This run uses the ASAP7 PDK with modified .lib files. The gates' delay, capacitance and power values were changed, so the results differ from those of the original ASAP7. The other PDK files (.lef, .gds, wire RC) are unchanged.

==> config.mk <==
export PLATFORM = asap7
export DESIGN_NAME = pc_sequencer
export DESIGN_NICKNAME = d
export VERILOG_FILES = /design/src/rtl/pc_sequencer.sv
export SDC_FILE = /design/constraint.sdc
export NUM_CORES = 1
export LEC_CHECK = 0
export BC_NLDM_LIB_FILES = /design/modified/asap7sc7p5t_AO_RVT_FF_nldm_211120.lib /design/modified/asap7sc7p5t_INVBUF_RVT_FF_nldm_220122.lib /design/modified/asap7sc7p5t_OA_RVT_FF_nldm_211120.lib /design/modified/asap7sc7p5t_SIMPLE_RVT_FF_nldm_211120.lib /design/modified/asap7sc7p5t_SEQ_RVT_FF_nldm_220123.lib
export BUFFER_PORTS_ARGS = -buffer_cell BUFx4_ASAP7_75t_R
export CORE_AREA = 0.5 0.5 7.2 7.4
export CORNER = BC
export DETAILED_ROUTE_END_ITERATION = 8
export DIE_AREA = 0 0 7.7 7.9
export SKIP_LAST_GASP = 1
export SLEW_MARGIN = 25
export SYNTH_ARGS = -nofsm -noshare
export SYNTH_HDL_FRONTEND = slang
export SYNTH_SLANG_ARGS = --single-unit
==> constraint.sdc <==
# times in ps, capacitances in fF
create_clock -name clock -period 170 [get_ports clock]
set_input_delay 0 -clock clock [delete_from_list [all_inputs] [get_ports clock]]
set_output_delay 0 -clock clock [all_outputs]
set_load 0.5 [all_outputs]
==> src/rtl/pc_sequencer.sv <==
// pc_sequencer: FETCH/DECODE/EXEC/UPDATE instruction-cycle controller with a fetch-wait timeout.
// Define PC_SEQ_RAS_EN to build in the internal return-address stack; otherwise raOut passes raIn.
module pc_sequencer #(
    parameter int MEM_TIMEOUT = 15,
    parameter int RAS_DEPTH   = 4
) (
    input  logic        clock,
    input  logic        reset,
    input  logic        stall,
    input  logic        memReady,
    input  logic [3:0]  opcode,
    input  logic [15:0] pcOut,
    input  logic [15:0] raIn,
    output logic [2:0]  pcSrc,
    output logic        pcWrite,
    output logic        memRead,
    output logic        irWrite,
    output logic [15:0] raOut,
    output logic        halted,
    output logic        fault,
    output logic [3:0]  rasCount
);

    // state  | meaning
    // FETCH  | fetch request outstanding, counting wait cycles
    // DECODE | instruction register load
    // EXEC   | opcode capture and HALT check
    // UPDATE | PC write, stack push/pop
    // HALT   | terminal, left only by reset
    // FAULT  | terminal fetch timeout, left only by reset
    typedef enum logic [2:0] {
        FETCH  = 3'd0,
        DECODE = 3'd1,
        EXEC   = 3'd2,
        UPDATE = 3'd3,
        HALT   = 3'd4,
        FAULT  = 3'd5
    } seqState;

    localparam logic [3:0] OP_RET    = 4'b0011;
    localparam logic [3:0] OP_CALL   = 4'b1000;
    localparam logic [3:0] OP_HALT   = 4'b1111;
    localparam logic [7:0] WAIT_LAST = 8'(MEM_TIMEOUT - 1);

    seqState    state;
    seqState    stateNext;
    logic [7:0] waitCnt;
    logic [7:0] waitCntNext;
    logic [3:0] opReg;
    logic [3:0] opRegNext;
    logic [2:0] pcSrcReg;
    logic [2:0] pcSrcNext;
    logic       memReadInt;
    logic       doPush;
    logic       doPop;

    function automatic logic [2:0] srcMap(input logic [3:0] op);
        case (op)
            4'b0000: return 3'b000;
            4'b0001: return 3'b001;
            4'b0010: return 3'b010;
            4'b0011: return 3'b011;
            4'b0100: return 3'b100;
            4'b0101: return 3'b101;
            4'b0110: return 3'b110;
            4'b0111: return 3'b111;
            4'b1000: return 3'b010;
            default: return 3'b000;
        endcase
    endfunction

    always_ff @(posedge clock or posedge reset) begin
        if (reset) begin
            state    <= FETCH;
            waitCnt  <= '0;
            opReg    <= '0;
            pcSrcReg <= '0;
        end else begin
            state    <= stateNext;
            waitCnt  <= waitCntNext;
            opReg    <= opRegNext;
            pcSrcReg <= pcSrcNext;
        end
    end

    // Every advancing branch is gated by !stall, so a stall freezes all state.
    always_comb begin
        stateNext   = state;
        waitCntNext = waitCnt;
        opRegNext   = opReg;
        pcSrcNext   = pcSrcReg;
        memReadInt  = 1'b0;
        irWrite     = 1'b0;
        pcWrite     = 1'b0;
        doPush      = 1'b0;
        doPop       = 1'b0;
        case (state)
            FETCH: begin
                memReadInt = 1'b1;
                if (!stall) begin
                    if (memReady) begin
                        stateNext   = DECODE;
                        waitCntNext = '0;
                    end else if (waitCnt == WAIT_LAST) begin
                        stateNext = FAULT;
                    end else begin
                        waitCntNext = waitCnt + 8'd1;
                    end
                end
            end
            DECODE: begin
                if (!stall) begin
                    irWrite   = 1'b1;
                    stateNext = EXEC;
                end
            end
            EXEC: begin
                if (!stall) begin
                    opRegNext = opcode;
                    pcSrcNext = srcMap(opcode);
                    stateNext = (opcode == OP_HALT) ? HALT : UPDATE;
                end
            end
            UPDATE: begin
                if (!stall) begin
                    pcWrite   = 1'b1;
                    doPush    = (opReg == OP_CALL);
                    doPop     = (opReg == OP_RET);
                    pcSrcNext = 3'b000;
                    stateNext = FETCH;
                end
            end
            HALT, FAULT: begin
                stateNext = state;
            end
            default: begin
                stateNext = FETCH;
            end
        endcase
    end

    assign pcSrc   = pcSrcReg;
    assign memRead = memReadInt & ~reset;
    assign halted  = (state == HALT);
    assign fault   = (state == FAULT);

`ifdef PC_SEQ_RAS_EN
    localparam int PW = (RAS_DEPTH > 1) ? $clog2(RAS_DEPTH) : 1;
    localparam logic [3:0] RAS_FULL = 4'(RAS_DEPTH);

    logic [15:0]   rasMem [RAS_DEPTH];
    logic [PW-1:0] rasPtr;
    logic [PW-1:0] rasTop;
    logic [3:0]    rasCnt;
    logic          unusedRas;

    // rasPtr is the next write slot; a push when full overwrites the oldest entry.
    assign rasTop = rasPtr - PW'(1);

    always_ff @(posedge clock or posedge reset) begin
        if (reset) begin
            rasPtr <= '0;
            rasCnt <= '0;
            for (int i = 0; i < RAS_DEPTH; i++) begin
                rasMem[i] <= '0;
            end
        end else if (doPush) begin
            rasMem[rasPtr] <= pcOut + 16'd1;
            rasPtr         <= rasPtr + PW'(1);
            if (rasCnt != RAS_FULL) begin
                rasCnt <= rasCnt + 4'd1;
            end
        end else if (doPop && (rasCnt != 4'd0)) begin
            rasPtr <= rasTop;
            rasCnt <= rasCnt - 4'd1;
        end
    end

    assign raOut     = (rasCnt == 4'd0) ? 16'h0000 : rasMem[rasTop];
    assign rasCount  = rasCnt;
    assign unusedRas = ^raIn;
`else
    logic unusedRas;

    assign raOut     = raIn;
    assign rasCount  = 4'd0;
    assign unusedRas = ^{pcOut, doPush, doPop, opReg};
`endif

endmodule

==> asap7_excerpts/config.mk <==
# From asap7/config.mk (excerpt)
# The design's config.mk overrides what is set with ?=.
export DONT_USE_CELLS          = *x1p*_ASAP7* *xp*_ASAP7*
export DONT_USE_CELLS          += SDF* ICG*
export MIN_ROUTING_LAYER       ?= M2
export MIN_CLK_ROUTING_LAYER   ?= M4
export MAX_ROUTING_LAYER       ?= M7
==> asap7_excerpts/tech.lef <==
# From asap7/lef/asap7_tech_1x_201209.lef (excerpt)
LAYER M1
  TYPE ROUTING ;
  DIRECTION VERTICAL ;
  PITCH 0.036 ;
  WIDTH 0.018 ;
END M1
LAYER M2
  TYPE ROUTING ;
  DIRECTION HORIZONTAL ;
  WIDTH 0.018 ;
  PITCH 0.045 0.036 ;
END M2
LAYER M3
  TYPE ROUTING ;
  DIRECTION VERTICAL ;
  PITCH 0.036 ;
  WIDTH 0.018 ;
END M3
LAYER M4
  TYPE ROUTING ;
  DIRECTION HORIZONTAL ;
  PITCH 0.048 ;
  WIDTH 0.024 ;
END M4
LAYER M5
  TYPE ROUTING ;
  DIRECTION VERTICAL ;
  PITCH 0.048 ;
  WIDTH 0.024 ;
END M5
LAYER M6
  TYPE ROUTING ;
  DIRECTION HORIZONTAL ;
  PITCH 0.064 ;
  WIDTH 0.032 ;
END M6
LAYER M7
  TYPE ROUTING ;
  DIRECTION VERTICAL ;
  PITCH 0.064 ;
  WIDTH 0.032 ;
  TYPE ROUTING ;
  DIRECTION VERTICAL ;
END M7
# From asap7/lef/asap7sc7p5t_28_R_1x_220121a.lef (excerpt)
SITE asap7sc7p5t
  CLASS CORE ;
  SIZE 0.054 BY 0.270 ;
END asap7sc7p5t
==> asap7_excerpts/setRC.tcl <==
# From asap7/setRC.tcl (excerpt)
# Resistance in kohm and capacitance in fF, per um of wire. Final timing uses extracted values instead.
set_layer_rc -layer M2 -resistance 4.62311E-02 -capacitance 1.84542E-01
set_layer_rc -layer M3 -resistance 3.63251E-02 -capacitance 1.53955E-01
set_layer_rc -layer M4 -resistance 2.03083E-02 -capacitance 1.89434E-01
set_layer_rc -layer M5 -resistance 1.93005E-02 -capacitance 1.71593E-01
set_layer_rc -layer M6 -resistance 1.18619E-02 -capacitance 1.76146E-01
set_layer_rc -layer M7 -resistance 1.25311E-02 -capacitance 1.47030E-01
set_wire_rc -signal -resistance 3.23151E-02 -capacitance 1.73323E-01
set_wire_rc -clock -resistance 5.13971E-02 -capacitance 1.44549E-01
==> asap7_excerpts/modified/cells.lib <==
/* modified .lib (not the original values) */
/* An excerpt, not the whole library; the values are the modified ones that the flow read. It holds,
   for a selection of cell families, the type with the most instances after synthesis of run 1. It
   also covers part of the worst setup path after layout of run 1. Some of that path's arcs have
   their delay table, with only the index points near the path's slews and loads. Of an arc's
   conditions, only those that set its delay on the path are kept. Further tables are examples, with
   their first few index points only. Units and nominal conditions, the same in each file, are given
   once. Other cells, attributes and tables are omitted. */
/* /design/modified/asap7sc7p5t_AO_RVT_FF_nldm_211120.lib (modified) */
library (asap7sc7p5t_AO_RVT_FF_nldm_211120) {
  delay_model : table_lookup;
  capacitive_load_unit (1,ff);
  leakage_power_unit : "1pW";
  time_unit : "1ps";
  voltage_unit : "1V";
  input_threshold_pct_fall : 50;
  input_threshold_pct_rise : 50;
  nom_voltage : 0.77;
  output_threshold_pct_fall : 50;
  output_threshold_pct_rise : 50;
  slew_lower_threshold_pct_fall : 10;
  slew_lower_threshold_pct_rise : 10;
  slew_upper_threshold_pct_fall : 90;
  slew_upper_threshold_pct_rise : 90;
  lu_table_template (delay_template_7x7_x1) {
    variable_1 : input_net_transition;
    variable_2 : total_output_net_capacitance;
  }
  cell (AO21x1_ASAP7_75t_R) {
    area : 0.08748;
    leakage_power () {
      value : 170.591;
    }
    pin (Y) {
      direction : output;
      function : "(A1 * A2) + (B)";
    }
    pin (A1) {
      direction : input;
      capacitance : 0.502206;
      rise_capacitance : 0.502206;
      fall_capacitance : 0.495394;
    }
    pin (A2) {
      direction : input;
      capacitance : 0.51368;
      rise_capacitance : 0.51368;
      fall_capacitance : 0.513541;
    }
    pin (B) {
      direction : input;
      capacitance : 0.513915;
      rise_capacitance : 0.507723;
      fall_capacitance : 0.513915;
    }
  }
  cell (AO21x2_ASAP7_75t_R) {
    area : 0.10206;
    pin (Y) {
      direction : output;
      function : "(A1 * A2) + (B)";
      timing () {
        related_pin : "B";
        timing_sense : positive_unate;
        timing_type : combinational;
        when : "(!A1 * A2)";
        cell_rise (delay_template_7x7_x1) {
          index_1 ("10, 20, 40");
          index_2 ("1.44, 2.88");
          values ( \
            "14.4678, 16.91", \
            "17.2545, 19.7265", \
            "21.0549, 23.5779" \
          );
        }
      }
    }
    pin (A1) {
      direction : input;
      capacitance : 0.501904;
      rise_capacitance : 0.501904;
      fall_capacitance : 0.496455;
    }
    pin (A2) {
      direction : input;
      capacitance : 0.514802;
      rise_capacitance : 0.51474;
      fall_capacitance : 0.514802;
    }
    pin (B) {
      direction : input;
      capacitance : 0.515007;
      rise_capacitance : 0.509179;
      fall_capacitance : 0.515007;
    }
  }
}
/* /design/modified/asap7sc7p5t_INVBUF_RVT_FF_nldm_220122.lib (modified) */
library (asap7sc7p5t_INVBUF_RVT_FF_nldm_211120) {
  lu_table_template (delay_template_7x7_x1) {
    variable_1 : input_net_transition;
    variable_2 : total_output_net_capacitance;
  }
  power_lut_template (power_template_7x7_x1) {
    variable_1 : input_transition_time;
    variable_2 : total_output_net_capacitance;
  }
  cell (BUFx2_ASAP7_75t_R) {
    area : 0.0729;
    leakage_power () {
      value : 156.561;
    }
    pin (Y) {
      direction : output;
      function : "A";
      timing () {
        related_pin : "A";
        timing_sense : positive_unate;
        timing_type : combinational;
        cell_rise (delay_template_7x7_x1) {
          index_1 ("5, 10, 20");
          index_2 ("1.44, 2.88, 5.76");
          values ( \
            "10.7797, 12.7225, 16.1674", \
            "12.075, 14.0128, 17.4598", \
            "14.3705, 16.2962, 19.7345" \
          );
        }
      }
      internal_power () {
        related_pin : "A";
        rise_power (power_template_7x7_x1) {
          index_1 ("5, 10, 20");
          index_2 ("1.44, 2.88");
          values ( \
            "0.184752, 0.193183", \
            "0.179222, 0.186563", \
            "0.174526, 0.179655" \
          );
        }
      }
    }
    pin (A) {
      direction : input;
      capacitance : 0.513567;
      rise_capacitance : 0.513567;
      fall_capacitance : 0.513268;
    }
  }
  cell (INVx1_ASAP7_75t_R) {
    area : 0.04374;
    leakage_power () {
      value : 54.1429;
    }
    pin (Y) {
      direction : output;
      function : "!A";
      timing () {
        related_pin : "A";
        timing_sense : negative_unate;
        timing_type : combinational;
        cell_rise (delay_template_7x7_x1) {
          index_1 ("5, 10");
          index_2 ("0.72, 1.44, 2.88");
          values ( \
            "4.63325, 6.39499, 9.84474", \
            "5.95176, 7.89517, 11.3294" \
          );
        }
      }
    }
    pin (A) {
      direction : input;
      capacitance : 0.813622;
      rise_capacitance : 0.813577;
      fall_capacitance : 0.813622;
    }
  }
}
/* /design/modified/asap7sc7p5t_OA_RVT_FF_nldm_211120.lib (modified) */
library (asap7sc7p5t_OA_RVT_FF_nldm_211120) {
  lu_table_template (delay_template_7x7_x1) {
    variable_1 : input_net_transition;
    variable_2 : total_output_net_capacitance;
  }
  cell (OAI22x1_ASAP7_75t_R) {
    area : 0.1458;
    leakage_power () {
      value : 156.101;
    }
    pin (Y) {
      direction : output;
      function : "(!A1 * !A2) + (!B1 * !B2)";
      timing () {
        related_pin : "A1";
        timing_sense : negative_unate;
        timing_type : combinational;
        cell_rise (delay_template_7x7_x1) {
          index_1 ("5, 10");
          index_2 ("0.72, 1.44");
          values ( \
            "4.15223, 5.26172", \
            "4.76542, 5.87166" \
          );
        }
      }
    }
    pin (A1) {
      direction : input;
      capacitance : 1.25752;
      rise_capacitance : 1.24035;
      fall_capacitance : 1.25752;
    }
    pin (A2) {
      direction : input;
      capacitance : 1.40195;
      rise_capacitance : 1.40195;
      fall_capacitance : 1.40094;
    }
    pin (B1) {
      direction : input;
      capacitance : 1.15961;
      rise_capacitance : 1.15816;
      fall_capacitance : 1.15961;
    }
    pin (B2) {
      direction : input;
      capacitance : 1.31172;
      rise_capacitance : 1.31172;
      fall_capacitance : 1.29445;
    }
  }
}
/* /design/modified/asap7sc7p5t_SIMPLE_RVT_FF_nldm_211120.lib (modified) */
library (asap7sc7p5t_SIMPLE_RVT_FF_nldm_250407) {
  lu_table_template (delay_template_7x7) {
    variable_1 : input_net_transition;
    variable_2 : total_output_net_capacitance;
  }
  power_lut_template (power_template_7x7) {
    variable_1 : input_transition_time;
    variable_2 : total_output_net_capacitance;
  }
  cell (AND3x4_ASAP7_75t_R) {
    area : 0.20412;
    pin (Y) {
      direction : output;
      function : "(A * B * C)";
      timing () {
        related_pin : "B";
        timing_sense : positive_unate;
        timing_type : combinational;
        cell_rise (delay_template_7x7) {
          index_1 ("20, 40");
          index_2 ("2.88, 5.76, 11.52");
          values ( \
            "25.6236, 28.8302, 34.1698", \
            "29.167, 32.4386, 37.8749" \
          );
        }
      }
      timing () {
        related_pin : "C";
        timing_sense : positive_unate;
        timing_type : combinational;
        cell_rise (delay_template_7x7) {
          index_1 ("10, 20");
          index_2 ("2.88, 5.76");
          values ( \
            "23.6071, 26.8268", \
            "25.152, 28.3681" \
          );
        }
      }
    }
    pin (A) {
      direction : input;
      capacitance : 1.20464;
      rise_capacitance : 1.20239;
      fall_capacitance : 1.20464;
    }
    pin (B) {
      direction : input;
      capacitance : 1.15519;
      rise_capacitance : 1.15519;
      fall_capacitance : 1.11936;
    }
    pin (C) {
      direction : input;
      capacitance : 1.19457;
      rise_capacitance : 1.19457;
      fall_capacitance : 1.15751;
    }
  }
  cell (AND4x1_ASAP7_75t_R) {
    area : 0.10206;
    cell_leakage_power : 81.5377;
    leakage_power () {
      value : 81.5377;
    }
    pin (Y) {
      direction : output;
      function : "(A * B * C * D)";
      timing () {
        related_pin : "C";
        timing_sense : positive_unate;
        timing_type : combinational;
        cell_rise (delay_template_7x7) {
          index_1 ("10, 20, 40");
          index_2 ("0.72, 1.44");
          values ( \
            "23.958, 27.1061", \
            "25.5239, 28.6639", \
            "27.9203, 31.1611" \
          );
        }
      }
    }
    pin (A) {
      direction : input;
      capacitance : 0.729925;
      rise_capacitance : 0.728591;
      fall_capacitance : 0.729925;
    }
    pin (B) {
      direction : input;
      capacitance : 0.681383;
      rise_capacitance : 0.681383;
      fall_capacitance : 0.669681;
    }
    pin (C) {
      direction : input;
      capacitance : 0.679443;
      rise_capacitance : 0.679443;
      fall_capacitance : 0.666702;
    }
    pin (D) {
      direction : input;
      capacitance : 0.699362;
      rise_capacitance : 0.699362;
      fall_capacitance : 0.685811;
    }
  }
  cell (NAND2x1_ASAP7_75t_R) {
    area : 0.08748;
    cell_leakage_power : 128.52;
    leakage_power () {
      value : 128.52;
    }
    pin (Y) {
      direction : output;
      function : "(!A) + (!B)";
      timing () {
        related_pin : "A";
        timing_sense : negative_unate;
        timing_type : combinational;
        cell_rise (delay_template_7x7) {
          index_1 ("5, 10");
          index_2 ("0.72, 1.44");
          values ( \
            "6.04885, 7.61062", \
            "7.3273, 8.8984" \
          );
        }
      }
      internal_power () {
        related_pin : "B";
        rise_power (power_template_7x7) {
          index_1 ("5, 10, 20");
          index_2 ("0.72, 1.44");
          values ( \
            "0.238273, 0.260509", \
            "0.217319, 0.236611", \
            "0.209911, 0.221452" \
          );
        }
      }
    }
    pin (A) {
      direction : input;
      capacitance : 0.873974;
      rise_capacitance : 0.873974;
      fall_capacitance : 0.846701;
    }
    pin (B) {
      direction : input;
      capacitance : 0.875246;
      rise_capacitance : 0.873941;
      fall_capacitance : 0.875246;
    }
  }
  cell (NOR2x1_ASAP7_75t_R) {
    area : 0.08748;
    cell_leakage_power : 72.0205;
    leakage_power () {
      value : 72.0205;
    }
    pin (Y) {
      direction : output;
      function : "(!A * !B)";
      timing () {
        related_pin : "A";
        timing_sense : negative_unate;
        timing_type : combinational;
        cell_rise (delay_template_7x7) {
          index_1 ("5, 10");
          index_2 ("0.72, 1.44, 2.88");
          values ( \
            "4.39324, 5.61638, 8.0087", \
            "5.18236, 6.44454, 8.84883" \
          );
        }
      }
    }
    pin (A) {
      direction : input;
      capacitance : 0.91513;
      rise_capacitance : 0.88431;
      fall_capacitance : 0.91513;
    }
    pin (B) {
      direction : input;
      capacitance : 0.92752;
      rise_capacitance : 0.92752;
      fall_capacitance : 0.925873;
    }
  }
  cell (OR3x1_ASAP7_75t_R) {
    area : 0.08748;
    cell_leakage_power : 173.28;
    leakage_power () {
      value : 173.28;
    }
    pin (Y) {
      direction : output;
      function : "(A) + (B) + (C)";
      timing () {
        related_pin : "A";
        timing_sense : positive_unate;
        timing_type : combinational;
        cell_rise (delay_template_7x7) {
          index_1 ("5, 10");
          index_2 ("0.72, 1.44");
          values ( \
            "7.18958, 8.68759", \
            "8.20238, 9.70229" \
          );
        }
      }
    }
    pin (A) {
      direction : input;
      capacitance : 0.555641;
      rise_capacitance : 0.555641;
      fall_capacitance : 0.554597;
    }
    pin (B) {
      direction : input;
      capacitance : 0.521209;
      rise_capacitance : 0.511241;
      fall_capacitance : 0.521209;
    }
    pin (C) {
      direction : input;
      capacitance : 0.549328;
      rise_capacitance : 0.538189;
      fall_capacitance : 0.549328;
    }
  }
  cell (TIEHIx1_ASAP7_75t_R) {
    area : 0.04374;
    cell_leakage_power : 1.76429;
    leakage_power () {
      value : 1.76429;
    }
    pin (H) {
      direction : output;
      function : "1";
    }
  }
}
/* /design/modified/asap7sc7p5t_SEQ_RVT_FF_nldm_220123.lib (modified) */
library (asap7sc7p5t_SEQ_RVT_FF_nldm_220123) {
  lu_table_template (delay_template_7x7) {
    variable_1 : input_net_transition;
    variable_2 : total_output_net_capacitance;
  }
  power_lut_template (passive_power_template_7x1) {
    variable_1 : input_transition_time;
  }
  cell (DFFASRHQNx1_ASAP7_75t_R) {
    area : 0.37908;
    leakage_power () {
      value : 242.152;
    }
    pin (QN) {
      direction : output;
      function : "IQN";
      timing () {
        related_pin : "CLK";
        timing_sense : non_unate;
        timing_type : rising_edge;
        cell_rise (delay_template_7x7) {
          index_1 ("10, 20, 40");
          index_2 ("5.76, 11.52, 23.04");
          values ( \
            "33.3555, 42.9255, 60.7417", \
            "34.9277, 44.4941, 62.3106", \
            "37.2057, 46.7682, 64.5958" \
          );
        }
      }
    }
    pin (CLK) {
      direction : input;
      capacitance : 0.477994;
      rise_capacitance : 0.477994;
      fall_capacitance : 0.47781;
      internal_power () {
        when : "(!D * !RESETN * !SETN * !QN)";
        rise_power (passive_power_template_7x1) {
          index_1 ("5, 10, 20");
          values ( \
            "0.264255, 0.260431, 0.256728" \
          );
        }
      }
    }
    pin (D) {
      direction : input;
      capacitance : 0.592258;
      rise_capacitance : 0.592258;
      fall_capacitance : 0.589485;
    }
    pin (RESETN) {
      direction : input;
      capacitance : 0.762764;
      rise_capacitance : 0.762764;
      fall_capacitance : 0.760288;
    }
    pin (SETN) {
      direction : input;
      capacitance : 1.10624;
      rise_capacitance : 1.104;
      fall_capacitance : 1.10624;
    }
    ff (IQN,IQNN) {
      clear : "!SETN";
      clocked_on : "CLK";
      next_state : "!D";
      preset : "!RESETN";
    }
  }
}
The following results are with the modified .lib, not the original.
# Cells and area after synthesis of run 1, for the excerpt's cell types
[synth_cells_by_type]
columns = ["cell", "count", "area_um2"]
rows = [
  ["BUFx2", 22, 1.604],
  ["INVx1", 18, 0.787],
  ["DFFASRHQNx1", 14, 5.307],
  ["NAND2x1", 10, 0.875],
  ["AO21x1", 7, 0.612],
  ["NOR2x1", 5, 0.437],
  ["OR3x1", 5, 0.437],
  ["OAI22x1", 4, 0.583],
  ["AND4x1", 3, 0.306],
  ["AND3x4", 2, 0.408],
  ["AO21x2", 2, 0.204],
  ["TIEHIx1", 1, 0.044],
  ["other types (15)", 31, 3.485],
  ["all cells", 124, 15.090],
]

# Cell delays on the worst setup path of the routed design of run 1
# Extracted parasitics: loads include the wires, and delays are computed at the effective capacitance, not at the whole load.
[layout_launch]
kind = "reg2reg"
launch_clk_at_ps = 24.6
[layout_arcs]
columns = ["cell", "arc", "edges", "input_wire_delay_ps", "in_slew_ps", "fanout", "load_fF", "cell_delay_ps", "t_out_ps"]
rows = [
  ["DFFASRHQNx1", "CLK -> QN", "rise -> rise", 0.0, 14.2, 7, 7.27, 36.4, 60.9],
  ["AND3x4", "B -> Y", "rise -> rise", 0.3, 31.3, 5, 4.40, 29.1, 90.4],
  ["AND3x4", "C -> Y", "rise -> rise", 0.5, 14.7, 3, 3.51, 24.9, 115.9],
  ["AND4x1", "C -> Y", "rise -> rise", 0.3, 12.7, 1, 0.63, 24.0, 140.2],
  ["AO21x2", "B -> Y", "rise -> rise", 0.1, 10.6, 1, 0.68, 13.3, 153.5],
]
[layout_capture]
arrival_ps = 153.6
t_required_ps = 187.8
slack_ps = 34.2

The following results are with the modified .lib, not the original.
==> qor.log, run 1 <==
[critical_path] cell repeated most along the worst path AND3x4_ASAP7_75t_R
[clock_network] Inserted Clock Buffers 3
[critical_path] type of the worst setup path flip-flop to flip-flop
[clock_network] clock insertion delay at the later pin of the skew report 25 ps
[placement] placed cell areas 17.0 µm²
[critical_path] total stage count of the critical path 4
[sta] Setup Total Neg Slack 0 ps
[power] Total Power Consumption 0.148 mW
[cells_and_area] Sequential Area 5.31 µm²
[synth] number of distinct standard cells referenced by the synthesized netlist 27
[cells_and_area] final cell utilization of the core 0.390
[synth] library cell with the largest summed area after synthesis DFFASRHQNx1_ASAP7_75t_R
[critical_path] endpoint of the worst register-to-register path waitCnt[7]
[floorplanning] starting density of the core 0.337
[route] DR WL M4 26 µm
[synth] area share of xor/xnor cells in the synthesized design 0
[synth] area share of the largest cell type after synthesis 0.352
[critical_path] crit path cell chain AND3x4 -> AND3x4 -> AND4x1 -> AO21x2
[placement] Setup WS pre-CTS 35.0 ps
[synth] area of the mapped netlist 15.1 µm²
[sta] final number of max-transition violations 0
[critical_path] capturing element of the worst setup path waitCnt[7]
[sta] max frequency 7360 MHz
[route] number of remaining DRC errors 0
[clock_network] TritonCTS clock tree built
[critical_path] reg-to-reg slack, setup 34 ps
[critical_path] data arrival time of the worst path 154 ps
[critical_path] cells on worst reg2reg path 4
[worst_hold_path] class of the tightest hold or removal check input port to primary output
[sta] Hold Worst Slack 0.0105 ps
[floorplanning] core area 44.8 µm²
[power] cell-internal power 0.0999 mW
[power] net switching component of the power 0.0481 mW
[route] length of routed wiring on M2 92 µm
[sta] worst clock skew 1.71 ps
[cells_and_area] filler instances 245
[synth] basic-gate share of the synthesized area counting and, or, nand and nor cells 0.248
[route] drt total wl 250 µm
[power] clock network power share 0.371
[power] power per unit of standard cell area 8470 nW/µm²
[route] total number of vias 1035
[power] Comb pwr share 0.145
[critical_path] count of buffer and inverter cells on the critical path 0
[cells_and_area] commonest non-fill, non-tap cell in the layout INVx1_ASAP7_75t_R
[clock_network] clock transition time at the flip-flop clock pins of the worst setup and hold paths 14 ps
[clock_network] clock root buffer BUFx2_ASAP7_75t_R
[clock_network] Gates resized, CTS repair 0
[synth] arithmetic-cell share of the synthesized area counting full adders, half adders and majority gates 0
[critical_path] origin of the critical flop-to-flop path state[2]
[sta] total of endpoints with negative setup slack in the final report 0
[power] sequential power share 0.484
[floorplanning] die area 60.8 µm²
[route] DRC marker count from the first detailed-route iteration 12
[cells_and_area] count of nets after finishing 181
[clock_network] Bufs on Longest Clock Path 2
[critical_path] largest fanout on the critical path 7
[synth] cell types occupying the most area after synthesis DFFASRHQNx1_ASAP7_75t_R (35%), BUFx2_ASAP7_75t_R (11%), NAND2x1_ASAP7_75t_R (5.8%)
[cells_and_area] Final Non-Filler Cells 189
[synth] number of instances in the synthesized netlist 124
[critical_path] Critical Path Start state[2]
[sta] Setup WS post-layout 34.2 ps
[critical_path] startpoint class of the critical path flip-flop
[floorplanning] Rows 25
[synth] count of warnings emitted by yosys 1
[critical_path] delay contributed by the slowest stage of the critical path 36 ps
[power] total leakage power 16.9 nW
[cells_and_area] area growth from synthesis to layout 15.8%
[critical_path] kind of end point of the critical path flip-flop
[route] sum of M3 wire segment lengths after detailed routing 114 µm
[placement] count of input and output buffers 15
[grt] maximum number of pins on one net before global-route repair 16
[sta] actual slew at the worst max-slew pin 31.3 ps
[sta] number of endpoints with negative hold slack in the final report 0
[synth] Mapped Avg Cell Area 0.122 µm²
[cells_and_area] fraction of layout cells with a size suffix above 1 0.273
[route] post-detailed-route wirelength per cell 1.32 µm
[grt] number of global-route vias before repair 933
[synth] sequential element share of the synthesized area 0.352
[synth] synthesized-area fraction occupied by ao, oa, aoi and oai cells 0.216
[cells_and_area] area of the multi-input gates 7.01 µm²
[clock_network] setup repair bufs after CTS 0
[grt] GRT overflow 0
[placement] routability cong. 0.530
[critical_path] data required time at the worst endpoint 188 ps
[clock_network] number of H-tree levels 1
[critical_path] cell at the slowest stage of the critical path DFFASRHQNx1_ASAP7_75t_R
[clock_network] TritonCTS Sinks 14
[status] result of the run finished, final reports clean
[power] Worst IR Drop VDD 1580 µV
[grt] M4 routing resource usage after global routing 0.0209
[cells_and_area] area of all placed cells without fillers 17.5 µm²
[grt] GRT busiest layer M2
[grt] global routing usage on M2 0.112
[sta] setup repair after global routing missed its margin no
[placement] post-placement cell count 182
[cells_and_area] most used cells in the layout excluding fill and tap cells INVx1_ASAP7_75t_R (18), BUFx4_ASAP7_75t_R (15), DFFASRHQNx1_ASAP7_75t_R (14), TIEHIx1_ASAP7_75t_R (14), NAND2x1_ASAP7_75t_R (10)
[sta] Max-slew headroom 0.902
[synth] main combinational cell family by area after synthesis simple AND/OR/NAND/NOR gates
[flow_run] Max-Cap Viols 0
[cells_and_area] total inserted antenna cells 0
[grt] first-pass GRT wire length 406 µm
[grt] fraction of M3 tracks used by global routing 0.101
[grt] overall routing resource usage 0.0541
[sta] portion of the clock cycle consumed by the worst path in the final layout 0.799
[route] residual antenna-violating net count after detailed routing 0
[floorplanning] die height 7.90 µm
[route] First-pass DRT Iterations 3
[synth] register bit total from synthesis 14
[floorplanning] die span in x 7.70 µm
[placement] Detail Placement HPWL 197 µm
[critical_path] cell type group with the largest total delay on the critical path simple AND/OR/NAND/NOR gates
[sta] Final Critical Period 136 ps
[power] Sw Share 0.325
[route] via-per-instance ratio 5.48
[floorplanning] I/O pin count 68
## worst min path at each step
stage	startpoint	endpoint	slack, ps	depth (start not counted)
after floorplan	memReady	waitCnt[1]	4	2
after global placement	raIn[5]	raOut[5]	0.01	0
after detailed placement	raIn[5]	raOut[5]	0.01	0
after CTS	raIn[5]	raOut[5]	0.01	0
after global routing	raIn[10]	raOut[10]	0.01	0
final	raIn[5]	raOut[5]	0.01	0
## Yosys cell counts (all sizes together)
cell        n
NOR2        5
OR5         2
OAI21       2
AND4        3
OR4         2
AO221       1
TIEHI       1
AND3        5
OA21        4
AOI211      2
NAND2      11
AOI21       3
TIELO       1
BUF        24
AND2        3
DFFASRHQN  14
AO21        9
INV        18
AO22        2
OR2         2
OAI22       4
OA211       1
OR3         5
## sequential cells by signal (all words and copies together), names as in the netlist
register	count
waitCnt	8
state	3
pcSrc	3
## cells by family after synthesis
| group | Yosys count |
|---|---|
| buf+inv | 42 |
| simple gates | 38 |
| other cells | 2 |
| compound gates | 28 |
| flops | 14 |
## routing by layer
metal | part of all wire | vias up
M7 | 0 | -
M3 | 0.46 | 51
M1 | - | 405
M6 | 0 | 0
M2 | 0.37 | 535
M5 | 0.068 | 4
M4 | 0.10 | 40
## power groups by stage
stage               logic (mW)  clock network (mW)  registers, mW
finish                  0.0215              0.0548         0.0716
global route            0.0230              0.0601         0.0715
CTS                     0.0215              0.0569         0.0716
detailed placement      0.0197                   0         0.0734
global placement        0.0196                   0         0.0734
floorplan               0.0174                   0         0.0734
## final cells by class
class,count,share of cell area
inverters,18,0.0450
clock buffers,3,0.0125
multi-input cells,66,0.401
well taps,50,0.0834
repair buffers,20,0.109
flip-flops and latches,14,0.304
tie cells,18,0.0450
## timing repair
action,in CTS,in global routing
hold endpoints to repair,21,0
hold buffers,4,0
endpoints found under the setup margin,0,0
(Power assumes the default switching activity.)
==> inputs of run 2 (changes only) <==
==> constraint.sdc (replaced) <==
# times in ps, capacitances in fF
create_clock -name clock -period 125 [get_ports clock]
set_input_delay 0 -clock clock [delete_from_list [all_inputs] [get_ports clock]]
set_output_delay 0 -clock clock [all_outputs]
set_load 0.5 [all_outputs]
The following results are with the modified .lib, not the original.
==> run 2 against run 1 <==
  * The flow now finishes with violations (negative hold slack)
  * Clock-buffer cell count up 1
  * Sequential share of layout area fell by 1.4 points
  * Via count up 8.0%
  * Final area rose by 4.9%
  * Core utilization is 1.9 points higher
  * Critical endpoint is now irWrite
  * Non-clock buffer count increased by 8
  * Worst setup slack got worse by 31 ps
  * Clock power rose by 76%
  * Total power up 51%
  * Die area unchanged
  * Cell count increased by 4.8%
==> qor.log, run 2 (synthesized netlist as in run 1, its figures left out) <==
[cells_and_area] area growth from synthesis to layout 21.5%
[route] number of remaining DRC errors 0 [unchanged]
[floorplanning] die area 60.8 µm² [unchanged]
[sta] Max-slew headroom 0.916 [+0.0140]
[floorplanning] core area 44.8 µm² [unchanged]
[cells_and_area] total inserted antenna cells 0 [unchanged]
[power] Total Power Consumption 0.223 mW [+51%]
[route] total number of vias 1118 [+8.0%]
[placement] routability cong. 0.531 [+0.19%]
[cells_and_area] number of flip-flops under the largest register name 8 [unchanged]
[grt] maximum number of pins on one net before global-route repair 15 [-1]
[power] total leakage power 19.0 nW [+13%]
[cells_and_area] register bank with the most flops waitCnt
[critical_path] data required time at the worst endpoint 125 ps [-63 ps]
[clock_network] clock transition time at the flip-flop clock pins of the worst setup and hold paths 16 ps [+2 ps]
[sta] total of endpoints with negative setup slack in the final report 0 [unchanged]
[sta] final number of max-transition violations 0 [unchanged]
[cells_and_area] final cell utilization of the core 0.409 [+0.0192]
[critical_path] cells on worst reg2reg path 4 [unchanged]
[route] post-detailed-route wirelength per cell 1.41 µm [+6.9%]
[floorplanning] I/O pin count 68 [unchanged]
[grt] GRT overflow 0 [unchanged]
[sta] Final Critical Period 122 ps
[clock_network] clock root buffer BUFx2_ASAP7_75t_R
[route] First-pass DRT Iterations 2 [-1]
[floorplanning] die span in x 7.70 µm [unchanged]
[cells_and_area] fraction of layout cells with a size suffix above 1 0.318 [+0.0442]
[route] drt total wl 280 µm [+12%]
[sta] portion of the clock cycle consumed by the worst path in the final layout 0.975
[status] result of the run complete, but fails checks
[clock_network] setup repair bufs after CTS 0 [unchanged]
[clock_network] TritonCTS Sinks 14 [unchanged]
[clock_network] TritonCTS clock tree built
[clock_network] number of H-tree levels 1 [unchanged]
[critical_path] kind of end point of the critical path primary output
[critical_path] type of the worst setup path flip-flop to primary output
[route] via-per-instance ratio 5.65 [+3.1%]
[clock_network] Inserted Clock Buffers 3 [unchanged]
[cells_and_area] most used cells in the layout excluding fill and tap cells INVx1_ASAP7_75t_R (18), BUFx4_ASAP7_75t_R (15), DFFASRHQNx1_ASAP7_75t_R (14), TIEHIx1_ASAP7_75t_R (14), NAND2x1_ASAP7_75t_R (10)
[worst_hold_path] class of the tightest hold or removal check input port to asynchronous set/reset pin
[sta] actual slew at the worst max-slew pin 26.9 ps [-4.48 ps]
[grt] first-pass GRT wire length 459 µm [+13%]
[sta] worst clock skew 2.03 ps [+0.320 ps]
[floorplanning] Rows 25 [unchanged]
[power] Worst IR Drop VDD 2510 µV [+59%]
[cells_and_area] commonest non-fill, non-tap cell in the layout INVx1_ASAP7_75t_R
[cells_and_area] count of nets after finishing 189 [+4.4%]
[critical_path] largest fanout on the critical path 6 [-1]
[sta] number of endpoints with negative hold slack in the final report 6 [+6]
[placement] placed cell areas 17.8 µm² [+4.6%]
[placement] count of input and output buffers 15 [unchanged]
[route] residual antenna-violating net count after detailed routing 0 [unchanged]
[grt] number of global-route vias before repair 1057 [+13%]
[floorplanning] starting density of the core 0.337 [unchanged]
[flow_run] Max-Cap Viols 0 [unchanged]
[power] power per unit of standard cell area 12200 nW/µm² [+44%]
[placement] Detail Placement HPWL 223 µm [+13%]
[cells_and_area] area of all placed cells without fillers 18.3 µm² [+4.9%]
[route] DRC marker count from the first detailed-route iteration 9 [-3]
[critical_path] startpoint class of the critical path flip-flop
[grt] overall routing resource usage 0.0615 [+0.00743]
[sta] Hold Worst Slack -0.720 ps [-0.730 ps]
[clock_network] Bufs on Longest Clock Path 2 [unchanged]
[clock_network] clock insertion delay at the later pin of the skew report 26 ps [about the same]
[critical_path] data arrival time of the worst path 122 ps [-32 ps]
[status] violated checks negative hold slack
[sta] max frequency 8210 MHz
[floorplanning] die height 7.90 µm [unchanged]
==> run 2: cell types whose count changed in the layout (fill, tap and decap cells not counted), sizes merged <==
cell	previous run	this run
BUF	23	32
==> run 2: final timing paths <==
check	startpoint	slack, ps	endpoint
worst max-delay path	state[2]	3	irWrite
worst min register to register	waitCnt[6]	25	waitCnt[6]
min in group clock	raIn[5]	0.01	raOut[5]
max in group asynchronous	reset	116	state[2]
worst max register to register	state[2]	5	waitCnt[7]
worst min-delay path	reset	-0.7	waitCnt[3]
==> run 2: cell type report <==
class | count | area (µm²)
well taps | 50 | 1.46
fillers | 261 | 26.5
repair buffers | 28 | 2.65
multi-input cells | 66 | 7.01
flip-flops and latches | 14 | 5.31
clock buffers | 4 | 0.335
tie cells | 18 | 0.787
inverters | 18 | 0.787
==> run 2: timing repair <==
action / CTS / global route
hold endpoints to repair: 7 / 0
resized for setup: 0 / 1
hold buffers: 3 / 0
endpoints found under the setup margin: 0 / 1
==> run 2: critical path, stage by stage, from the launching register on <==
cell	delay, ps
DFFASRHQNx1_ASAP7_75t_R	27
BUFx4f_ASAP7_75t_R	15
NAND2x1_ASAP7_75t_R	11
AND4x1_ASAP7_75t_R	27
BUFx4_ASAP7_75t_R	16
==> run 2: report_power, final <==
| group | leakage (nW) | total (mW) | switching [mW] | internal [mW] |
|---|---|---|---|---|
| clock network | 0.391 | 0.0967 | 0.0543 | 0.0424 |
| logic | 16.5 | 0.0291 | 0.0174 | 0.0117 |
| registers | 2.06 | 0.0972 | 0.000513 | 0.0967 |
| total | 19.0 | 0.223 | 0.0721 | 0.151 |
==> run 2: routing by layer <==
layer,up-vias,wire length (µm),GRT usage
M6,0,0,0.00242
M3,51,133,0.129
M5,4,15,0.0249
M7,-,0,0
M2,601,102,0.123
M1,422,-,-
M4,40,27,0.0188
==> run 2: through the flow <==
stage                     setup TNS, ps  worst slack [ps]  cells
after global routing             -0.122            -0.122    198
after detailed placement              0              6.75    191
after floorplan                  -0.544            -0.544    140
after global placement                0              7.06    191
final                                 0              3.13    198
after CTS                             0              1.81    198
==> inputs of run 3 (changes only) <==
==> constraint.sdc (replaced) <==
# times in ps, capacitances in fF
create_clock -name clock -period 155 [get_ports clock]
set_input_delay 0 -clock clock [delete_from_list [all_inputs] [get_ports clock]]
set_output_delay 0 -clock clock [all_outputs]
set_load 0.5 [all_outputs]
The following results are with the modified .lib, not the original.
==> run 3 against run 2 <==
  * Critical endpoint is now waitCnt[7]
  * The flow now finishes without violations
  * Sequential power decreased by 19%
  * First-iteration DRC count increased by 44%
  * Combinational power decreased by 19%
==> qor.log, run 3 (synthesized netlist as in run 1, its figures left out) <==
[cells_and_area] total inserted antenna cells 0 [unchanged]
[power] total leakage power 17.3 nW [-8.7%]
[critical_path] largest fanout on the critical path 5 [-1]
[clock_network] clock root buffer BUFx2_ASAP7_75t_R
[clock_network] clock transition time at the flip-flop clock pins of the worst setup and hold paths 14 ps [-2 ps]
[sta] worst clock skew 1.66 ps [-0.373 ps]
[power] Worst IR Drop VDD 1890 µV [-25%]
[floorplanning] I/O pin count 68 [unchanged]
[sta] total of endpoints with negative setup slack in the final report 0 [unchanged]
[floorplanning] die span in x 7.70 µm [unchanged]
[grt] GRT overflow 0 [unchanged]
[grt] overall routing resource usage 0.0574 [-0.00416]
[status] result of the run finished, final reports clean
[sta] Setup WS post-layout 25.5 ps [+22.4 ps]
[sta] setup repair after global routing missed its margin no
[sta] actual slew at the worst max-slew pin 27.3 ps [+0.416 ps]
[grt] number of global-route vias before repair 1025 [-3.0%]
[worst_hold_path] class of the tightest hold or removal check input port to primary output
[power] power per unit of standard cell area 9200 nW/µm² [-24%]
[floorplanning] core area 44.8 µm² [unchanged]
[placement] routability cong. 0.532 [+0.24%]
[critical_path] type of the worst setup path flip-flop to flip-flop
[sta] Final Critical Period 129 ps
[sta] Max-slew headroom 0.915 [-0.00130]
[cells_and_area] most used cells in the layout excluding fill and tap cells INVx1_ASAP7_75t_R (18), BUFx4_ASAP7_75t_R (15), DFFASRHQNx1_ASAP7_75t_R (14), TIEHIx1_ASAP7_75t_R (14), NAND2x1_ASAP7_75t_R (10)
[floorplanning] starting density of the core 0.337 [unchanged]
[clock_network] clock insertion delay at the later pin of the skew report 25 ps [about the same]
[sta] number of endpoints with negative hold slack in the final report 0 [-6]
[clock_network] TritonCTS clock tree built
[sta] Setup Total Neg Slack 0 ps [unchanged]
[critical_path] startpoint class of the critical path flip-flop
[clock_network] TritonCTS Sinks 14 [unchanged]
[route] number of remaining DRC errors 0 [unchanged]
[route] total number of vias 1053 [-5.8%]
[route] via-per-instance ratio 5.51 [-2.4%]
[grt] GRT busiest layer M3
[route] post-detailed-route wirelength per cell 1.32 µm [-6.7%]
[grt] maximum number of pins on one net before global-route repair 16 [+1]
[grt] first-pass GRT wire length 428 µm [-6.8%]
[route] drt total wl 252 µm [-10%]
[grt] global routing usage on M2 0.110 [-0.0122]
[clock_network] number of H-tree levels 1 [unchanged]
[sta] final number of max-transition violations 0 [unchanged]
[floorplanning] die area 60.8 µm² [unchanged]
[placement] Setup WS pre-CTS 26.6 ps [+19.8 ps]
[grt] M4 routing resource usage after global routing 0.0244 [+0.00557]
[sta] max frequency 7720 MHz
[critical_path] data required time at the worst endpoint 173 ps [+48 ps]
[cells_and_area] count of nets after finishing 183 [-3.2%]
[sta] portion of the clock cycle consumed by the worst path in the final layout 0.835
[route] First-pass DRT Iterations 2 [unchanged]
[cells_and_area] number of flip-flops under the largest register name 8 [unchanged]
[flow_run] Max-Cap Viols 0 [unchanged]
[cells_and_area] commonest non-fill, non-tap cell in the layout INVx1_ASAP7_75t_R
[clock_network] Inserted Clock Buffers 3 [unchanged]
[critical_path] data arrival time of the worst path 147 ps [+25 ps]
[grt] fraction of M3 tracks used by global routing 0.112 [-0.0176]
[placement] Detail Placement HPWL 202 µm [-9.4%]
[route] DRC marker count from the first detailed-route iteration 13 [+4]
[route] residual antenna-violating net count after detailed routing 0 [unchanged]
[clock_network] setup repair bufs after CTS 0 [unchanged]
[critical_path] kind of end point of the critical path flip-flop
[floorplanning] Rows 25 [unchanged]
[cells_and_area] fraction of layout cells with a size suffix above 1 0.284 [-0.0339]
[cells_and_area] register bank with the most flops waitCnt
[floorplanning] die height 7.90 µm [unchanged]
[cells_and_area] area growth from synthesis to layout 17.0%
[clock_network] Bufs on Longest Clock Path 2 [unchanged]
[placement] count of input and output buffers 15 [unchanged]
==> run 3: cell count changes in the layout (fill, tap and decap cells not counted), sizes merged <==
cell and delta:
BUF -7
==> run 3: stage by stage <==
step / std cells / hold WS (ps) / instance area (µm²) / power (mW) / util
2_1_floorplan: 140 / 4.05 / 15.8 / 0.0996 / -
3_3_place_gp: 184 / 0.0104 / 17.1 / 0.102 / 0.382
3_5_place_dp: 184 / 0.0104 / 17.1 / 0.102 / 0.382
4_1_cts: 191 / 0.0104 / 17.7 / 0.164 / 0.394
5_1_grt: 191 / 0.0128 / 17.7 / 0.169 / 0.394
6_report: 191 / 0.0105 / 17.7 / 0.163 / 0.394
==> run 3: worst paths after layout <==
path                            startpoint    endpoint  slack [ps]  depth (start not counted)
worst max register to register    state[0]  waitCnt[7]          26                          4
worst min register to register  waitCnt[6]  waitCnt[6]          25                          1
max in group asynchronous            reset  waitCnt[6]         139                          4
min in group asynchronous            reset    pcSrc[1]           7                          4
worst min-delay path               raIn[5]    raOut[5]        0.01                          0
worst max-delay path              state[0]  waitCnt[7]          26                          4
==> run 3: cell type report <==
| class | instances | area [µm²] |
|---|---|---|
| sequential | 14 | 5.31 |
| tap | 50 | 1.46 |
| multi-input combinational | 66 | 7.01 |
| clock buffer | 3 | 0.219 |
| timing repair buffer | 22 | 2.08 |
| tie | 18 | 0.787 |
| inverter | 18 | 0.787 |
| fill | 238 | 27.2 |
==> run 3: worst max-delay path, cell delays in order, from the launching register on <==
cell                     delay, ps
DFFASRHQNx1_ASAP7_75t_R         32
AND3x4_ASAP7_75t_R              27
AND3x4_ASAP7_75t_R              25
AND4x1_ASAP7_75t_R              24
AO21x2_ASAP7_75t_R              13
==> run 3: what timing repair did <==
action | CTS | global route
hold buffers | 4 | 0
endpoints found under the hold margin | 21 | 0
gates resized for setup | 0 | 0
==> run 3: power by group <==
| part | internal, mW | total, mW | switching [mW] |
|---|---|---|---|
| Clock | 0.0216 | 0.0604 | 0.0387 |
| Sequential | 0.0782 | 0.0786 | 0.000400 |
| Combinational | 0.00974 | 0.0236 | 0.0138 |
| Total | 0.110 | 0.163 | 0.0530 |
==> run 3: metal layers <==
layer	wire [µm]	up-vias
M7	0	-
M6	0	0
M5	17	4
M4	27	40
M3	116	51
M2	90	549
M1	-	409
